`src/rtl/rx_event_sync_if.sv`:
```
// Signal bundle between the receiver status bridge and its host-side register block.
// Host side drives the inputs through master; rx_event_sync uses slave.
interface rx_event_sync_if #(
    parameter int N_EVT = 2,
    parameter int N_LVL = 3,
    parameter int CNT_W = 8
);
    logic [N_EVT-1:0] evt_in;
    logic [N_LVL-1:0] lvl_in;
    logic [N_EVT-1:0] evt_clr;
    logic [N_EVT-1:0] irq_mask;
    logic [3:0]       cnt_sel;
    logic             cnt_clr;
    logic [N_EVT-1:0] evt_pulse;
    logic [N_LVL-1:0] lvl_out;
    logic [N_EVT-1:0] evt_pending;
    logic [N_EVT-1:0] evt_overrun;
    logic             irq;
    logic [CNT_W-1:0] cnt_out;

    modport master (
        output evt_in, lvl_in, evt_clr, irq_mask, cnt_sel, cnt_clr,
        input  evt_pulse, lvl_out, evt_pending, evt_overrun, irq, cnt_out
    );

    modport slave (
        input  evt_in, lvl_in, evt_clr, irq_mask, cnt_sel, cnt_clr,
        output evt_pulse, lvl_out, evt_pending, evt_overrun, irq, cnt_out
    );
endinterface

```
`src/rtl/rx_event_sync.sv`:
```
// Netclk-to-clk bridge for receiver status: synchronised levels, edge pulses, sticky W1C flags, irq.
// Define RX_EVENT_COUNT_EN to build per-channel saturating event counters.
module rx_event_sync #(
    parameter int N_EVT       = 2,
    parameter int N_LVL       = 3,
    parameter int SYNC_STAGES = 2,
    parameter int CNT_W       = 8
) (
    input  logic          clk,
    input  logic          reset,
    rx_event_sync_if.slave bus
);

    logic [SYNC_STAGES-1:0][N_EVT-1:0] r_evt_sync;
    logic [SYNC_STAGES-1:0][N_LVL-1:0] r_lvl_sync;
    logic [N_EVT-1:0]                  r_evt_hist;
    logic [N_EVT-1:0]                  r_evt_pulse;
    logic [N_EVT-1:0]                  r_pending;
    logic [N_EVT-1:0]                  r_overrun;
    logic                              r_irq;
    logic [N_EVT-1:0]                  w_evt_sync;
    logic [N_EVT-1:0]                  w_pending_nxt;
    logic [N_EVT-1:0]                  w_overrun_nxt;

    // Independent per-bit synchronisers; no cross-bit coherence is implied.
    always_ff @(posedge clk or posedge reset) begin
        if (reset) begin
            r_evt_sync <= '0;
            r_lvl_sync <= '0;
        end else begin
            r_evt_sync <= {r_evt_sync[SYNC_STAGES-2:0], bus.evt_in};
            r_lvl_sync <= {r_lvl_sync[SYNC_STAGES-2:0], bus.lvl_in};
        end
    end

    assign w_evt_sync = r_evt_sync[SYNC_STAGES-1];

    // History resets low so a line already high at reset release yields one pulse.
    always_ff @(posedge clk or posedge reset) begin
        if (reset) begin
            r_evt_hist  <= '0;
            r_evt_pulse <= '0;
        end else begin
            r_evt_hist  <= w_evt_sync;
            r_evt_pulse <= w_evt_sync & ~r_evt_hist;
        end
    end

    // A pulse coincident with a clear wins for pending but never counts as overrun.
    always_comb begin
        w_pending_nxt = r_evt_pulse | (r_pending & ~bus.evt_clr);
        w_overrun_nxt = ~bus.evt_clr & (r_overrun | (r_evt_pulse & r_pending));
    end

    always_ff @(posedge clk or posedge reset) begin
        if (reset) begin
            r_pending <= '0;
            r_overrun <= '0;
            r_irq     <= 1'b0;
        end else begin
            r_pending <= w_pending_nxt;
            r_overrun <= w_overrun_nxt;
            r_irq     <= |(r_pending & ~bus.irq_mask);
        end
    end

    assign bus.evt_pulse   = r_evt_pulse;
    assign bus.lvl_out     = r_lvl_sync[SYNC_STAGES-1];
    assign bus.evt_pending = r_pending;
    assign bus.evt_overrun = r_overrun;
    assign bus.irq         = r_irq;

`ifdef RX_EVENT_COUNT_EN
    logic [CNT_W-1:0] r_cnt [N_EVT];
    logic [CNT_W-1:0] r_cnt_out;
    logic [CNT_W-1:0] w_cnt_sel;

    // Clear of the selected channel takes priority; a same-cycle pulse restarts it at 1.
    always_ff @(posedge clk or posedge reset) begin
        if (reset) begin
            for (int i = 0; i < N_EVT; i++) r_cnt[i] <= '0;
        end else begin
            for (int i = 0; i < N_EVT; i++) begin
                if (bus.cnt_clr && (bus.cnt_sel == 4'(i))) begin
                    r_cnt[i] <= CNT_W'(r_evt_pulse[i]);
                end else if (r_evt_pulse[i] && (r_cnt[i] != {CNT_W{1'b1}})) begin
                    r_cnt[i] <= r_cnt[i] + CNT_W'(1);
                end
            end
        end
    end

    // Unpopulated selector values fall through to zero.
    always_comb begin
        w_cnt_sel = '0;
        for (int i = 0; i < N_EVT; i++) begin
            if (bus.cnt_sel == 4'(i)) w_cnt_sel = r_cnt[i];
        end
    end

    always_ff @(posedge clk or posedge reset) begin
        if (reset) r_cnt_out <= '0;
        else       r_cnt_out <= w_cnt_sel;
    end

    assign bus.cnt_out = r_cnt_out;
`else
    wire w_unused_cnt = &{1'b0, bus.cnt_sel, bus.cnt_clr};
    assign bus.cnt_out = '0;
`endif

endmodule
```
`src/flat_wrapper.sv`:
```
// flat-port wrapper written by rule: the top's interface ports become plain ports
module rx_event_sync_flat 
#(
    parameter int N_EVT       = 2,
    parameter int N_LVL       = 3,
    parameter int SYNC_STAGES = 2,
    parameter int CNT_W       = 8
)
  (clk, reset, bus_evt_in, bus_lvl_in, bus_evt_clr, bus_irq_mask, bus_cnt_sel, bus_cnt_clr, bus_evt_pulse, bus_lvl_out, bus_evt_pending, bus_evt_overrun, bus_irq, bus_cnt_out);
  rx_event_sync_if #(.N_EVT(N_EVT), .N_LVL(N_LVL), .CNT_W(CNT_W)) bus_i ();
  input  logic clk;
  input  logic reset;
  input wire logic [$bits(bus_i.evt_in)-1:0] bus_evt_in;
  input wire logic [$bits(bus_i.lvl_in)-1:0] bus_lvl_in;
  input wire logic [$bits(bus_i.evt_clr)-1:0] bus_evt_clr;
  input wire logic [$bits(bus_i.irq_mask)-1:0] bus_irq_mask;
  input wire logic [$bits(bus_i.cnt_sel)-1:0] bus_cnt_sel;
  input wire logic [$bits(bus_i.cnt_clr)-1:0] bus_cnt_clr;
  output wire logic [$bits(bus_i.evt_pulse)-1:0] bus_evt_pulse;
  output wire logic [$bits(bus_i.lvl_out)-1:0] bus_lvl_out;
  output wire logic [$bits(bus_i.evt_pending)-1:0] bus_evt_pending;
  output wire logic [$bits(bus_i.evt_overrun)-1:0] bus_evt_overrun;
  output wire logic [$bits(bus_i.irq)-1:0] bus_irq;
  output wire logic [$bits(bus_i.cnt_out)-1:0] bus_cnt_out;
  assign bus_i.evt_in = bus_evt_in;
  assign bus_i.lvl_in = bus_lvl_in;
  assign bus_i.evt_clr = bus_evt_clr;
  assign bus_i.irq_mask = bus_irq_mask;
  assign bus_i.cnt_sel = bus_cnt_sel;
  assign bus_i.cnt_clr = bus_cnt_clr;
  assign bus_evt_pulse = bus_i.evt_pulse;
  assign bus_lvl_out = bus_i.lvl_out;
  assign bus_evt_pending = bus_i.evt_pending;
  assign bus_evt_overrun = bus_i.evt_overrun;
  assign bus_irq = bus_i.irq;
  assign bus_cnt_out = bus_i.cnt_out;
  rx_event_sync #(.N_EVT(N_EVT), .N_LVL(N_LVL), .SYNC_STAGES(SYNC_STAGES), .CNT_W(CNT_W)) u_core (.clk(clk), .reset(reset), .bus(bus_i));
endmodule
```
`config.mk`:
```
export PLATFORM = ihp-sg13g2
export DESIGN_NAME = rx_event_sync_flat
export DESIGN_NICKNAME = d
export VERILOG_FILES = /design/src/rtl/rx_event_sync_if.sv /design/src/rtl/rx_event_sync.sv /design/src/flat_wrapper.sv
export SDC_FILE = /design/constraint.sdc
export NUM_CORES = 1
export LEC_CHECK = 0
export BUFFER_PORTS_ARGS = -buffer_cell sg13g2_buf_4
export CORE_AREA = 18 18 81 84
export CTS_CLUSTER_DIAMETER = 50
export DETAILED_ROUTE_END_ITERATION = 8
export DIE_AREA = 0 0 99 102
export HOLD_SLACK_MARGIN = 0.06
export PLACE_DENSITY = 0.63
export SLEW_MARGIN = 20
export SYNTH_ARGS = -nofsm -noshare
export SYNTH_HDL_FRONTEND = slang
export SYNTH_SLANG_ARGS = --single-unit
```
`constraint.sdc`:
```
create_clock -name clk -period 0.85 [get_ports clk]
set_input_delay 0.1275 -clock clk [delete_from_list [all_inputs] [get_ports clk]]
set_output_delay 0.1275 -clock clk [all_outputs]
set_load 0.005 [all_outputs]
```
==> impl_metrics.ini <==
[route]
metal2_length_microns = 891
drc = 0
route.metal3.wl_microns = 831
ant_nets = 0
drt-total-wl_mm = 1.72
wl_metal4_microns = 0
first_pass_iters = 3
vias = 334
routed_via_density = 4.34
post_drt_wl_per_cell_microns = 22.4
initialDrtViolationCount = 11

[synthesis]
avgSynthCellArea_sq_um = 25.4
ys.warnings.count = 1
synth_area_leaders = dfrbpq_1 (81%), buf_1 (7.0%), nor2b_1 (1.6%)
ys_ff_latch = 19
syn_area_sq_mm = 0.00114
syn_inst = 45
synth_top_area_share_pct = 81.4
seq_area_frac_synth_pct = 81.4
synth.distinct_cells = 13
synth_top_area_cell = dfrbpq_1

[status]
status = finished clean

[clock_network]
clk_pin_slew_worst_paths_ns = 0.05
cts_tree = done
cts_buffers = 5
cts.sinks = 19
cts-resized-gates = 0
h-tree-depth = 2
cts_buffer_depth = 2
cts_hold_buf = 5
post-cts-setup-buffers = 0
clk_latency_ns = 0.18
root_buffer = buf_2

[timing]
slew_headroom_pct = 92.6
hold_slack_ns = 0.0874
clock_skew_ns = 0.00387
setup_viol = 0
drv_fanout = 0
min_period_over_period_pct = 79.2
max_freq_mhz = 1490
tightest_slew_ns = 0.186
hold_viol_final = 0
layout_min_cycle_time_ns = 0.673
final_max_slew_viol_count = 0
rsz0062_at_grt = false
fin_setup_tns_ns = 0

[cells_and_area]
drive_gt1_share_pct = 36.4
layout_commonest_cell = buf_4
multiInputGateArea_sq_um = 96.2
area_delta_synth_final_pct = 39.2
fill_cells = 242
layout.nets = 94
regArea_sq_um = 931
final_cell_mix = buf_4 (20), dfrbpq_1 (19), tielo (8)
antenna_cells = 0

[critical_path]
crit_path_start = u_core.bus.evt_pending[0]
cp-start-kind = flop
crit_chain = buf_4
critical-path-max-stage-delay_ns = 0.24
crit_required_ns = 0.72
arrival_ns = 0.55
crit_family = flip-flops
worstPathMaxFanout = 3
crit_type = reg2out
rr_startpoint = u_core.bus.evt_pending[0]
crit_slowest_cell = dfrbpq_1
worst_setup_path_end_kind = output port
cp.buffers_inverters = 1

[min_path]
hold_path_class = in2reg
hp-start = bus_irq_mask[0]

[floorplan]
ios = 34
die_x_microns = 99
nWellTaps = 0
num_rows = 17
core_sq_mm = 0.00401
die-area_sq_mm = 0.0101
start_util_pct = 28.5
die_height_microns = 102

[global_route]
antenna_found_initial = 0
grt_max_degree = 8
overflow = 0
grt_usage_pct = 2.64
grt_pass1_vias = 361
grt_pass1_wl_mm = 2.61

[placed_design]
portBuffers = 20
gp_congestion = 0.498
dpl.hpwl_mm = 1.37

[power_and_ir_drop]
leakagePower_uw = 0.163
ir_worst_vdd_mv = 8.38
power.density_mw_per_mm2 = 1040

[flow_run]
cap_violations = 0
power by group:
group / switching [uW] / internal (uW)
registers: 15.7 / 1230
clock network: 178 / 120
logic: 37.5 / 76.7
sequential cells by signal (all words and copies together), names as in the netlist:
name	cells
u_core.bus.evt_pending	2
u_core.r_evt_sync	2
u_core.bus.irq	1
u_core.bus.lvl_out	3
u_core.w_evt_sync	2
u_core.bus.evt_pulse	2
u_core.r_evt_hist	2
u_core.r_lvl_sync	3
u_core.bus.evt_overrun	2
logic make-up after synthesis:
group	after synthesis	synth area share [%]
AND/OR/NAND/NOR	5	3.65
AO/OA/AOI/OAI	5	4.76
flip-flops	19	81.4
buffers and inverters	15	9.52
other	1	0.635
Yosys cell counts:
| cell type | count |
|---|---|
| a21o_1 | 1 |
| a21oi_1 | 1 |
| a21oi_2 | 1 |
| buf_1 | 11 |
| dfrbpq_1 | 19 |
| inv_1 | 2 |
| inv_2 | 1 |
| inv_4 | 1 |
| nand2b_1 | 1 |
| nor2_1 | 2 |
| nor2b_1 | 2 |
| o21ai_1 | 2 |
| tielo | 1 |
per-layer routing:
layer	GRT usage, %	part of all wire, %	vias up
Metal5	0	0	-
Metal4	0	0	0
Metal3	4.53	48	0
Metal2	6.16	52	136
Metal1	-	-	198
final timing paths:
kind	cells past startpoint	endpoint	slack, ns
max in group asynchronous	3	u_core.r_evt_hist[1]	0.46
min reg2reg	0	u_core.bus.lvl_out[0]	0.20
min in group asynchronous	3	u_core.bus.lvl_out[0]	0.34
max	1	bus_evt_pending[0]	0.18
min	2	u_core.bus.irq	0.09
max reg2reg	2	u_core.bus.evt_pending[0]	0.35
area by class of cell:
| type | instances | area share [%] |
|---|---|---|
| Clock inverter | 1 | 0.342 |
| Inverter | 4 | 1.82 |
| Multi-Input combinational cell | 10 | 6.04 |
| Clock buffer | 5 | 2.85 |
| Timing Repair Buffer | 30 | 26.8 |
| Tie cell | 8 | 3.65 |
| Sequential cell | 19 | 58.5 |
per-stage QoR:
stage	worst slack, ns	std cells	utilization, %	power (uW)	area (sq um)
floorplan	0.207	52	-	1300	1190
global placement	0.264	64	35.6	1360	1430
detailed placement	0.248	64	35.6	1360	1430
CTS	0.163	75	38.9	1670	1560
global route	0.131	77	39.7	1720	1590
finish	0.177	77	39.7	1660	1590
Note: power is estimated with default switching activity, not from simulation.
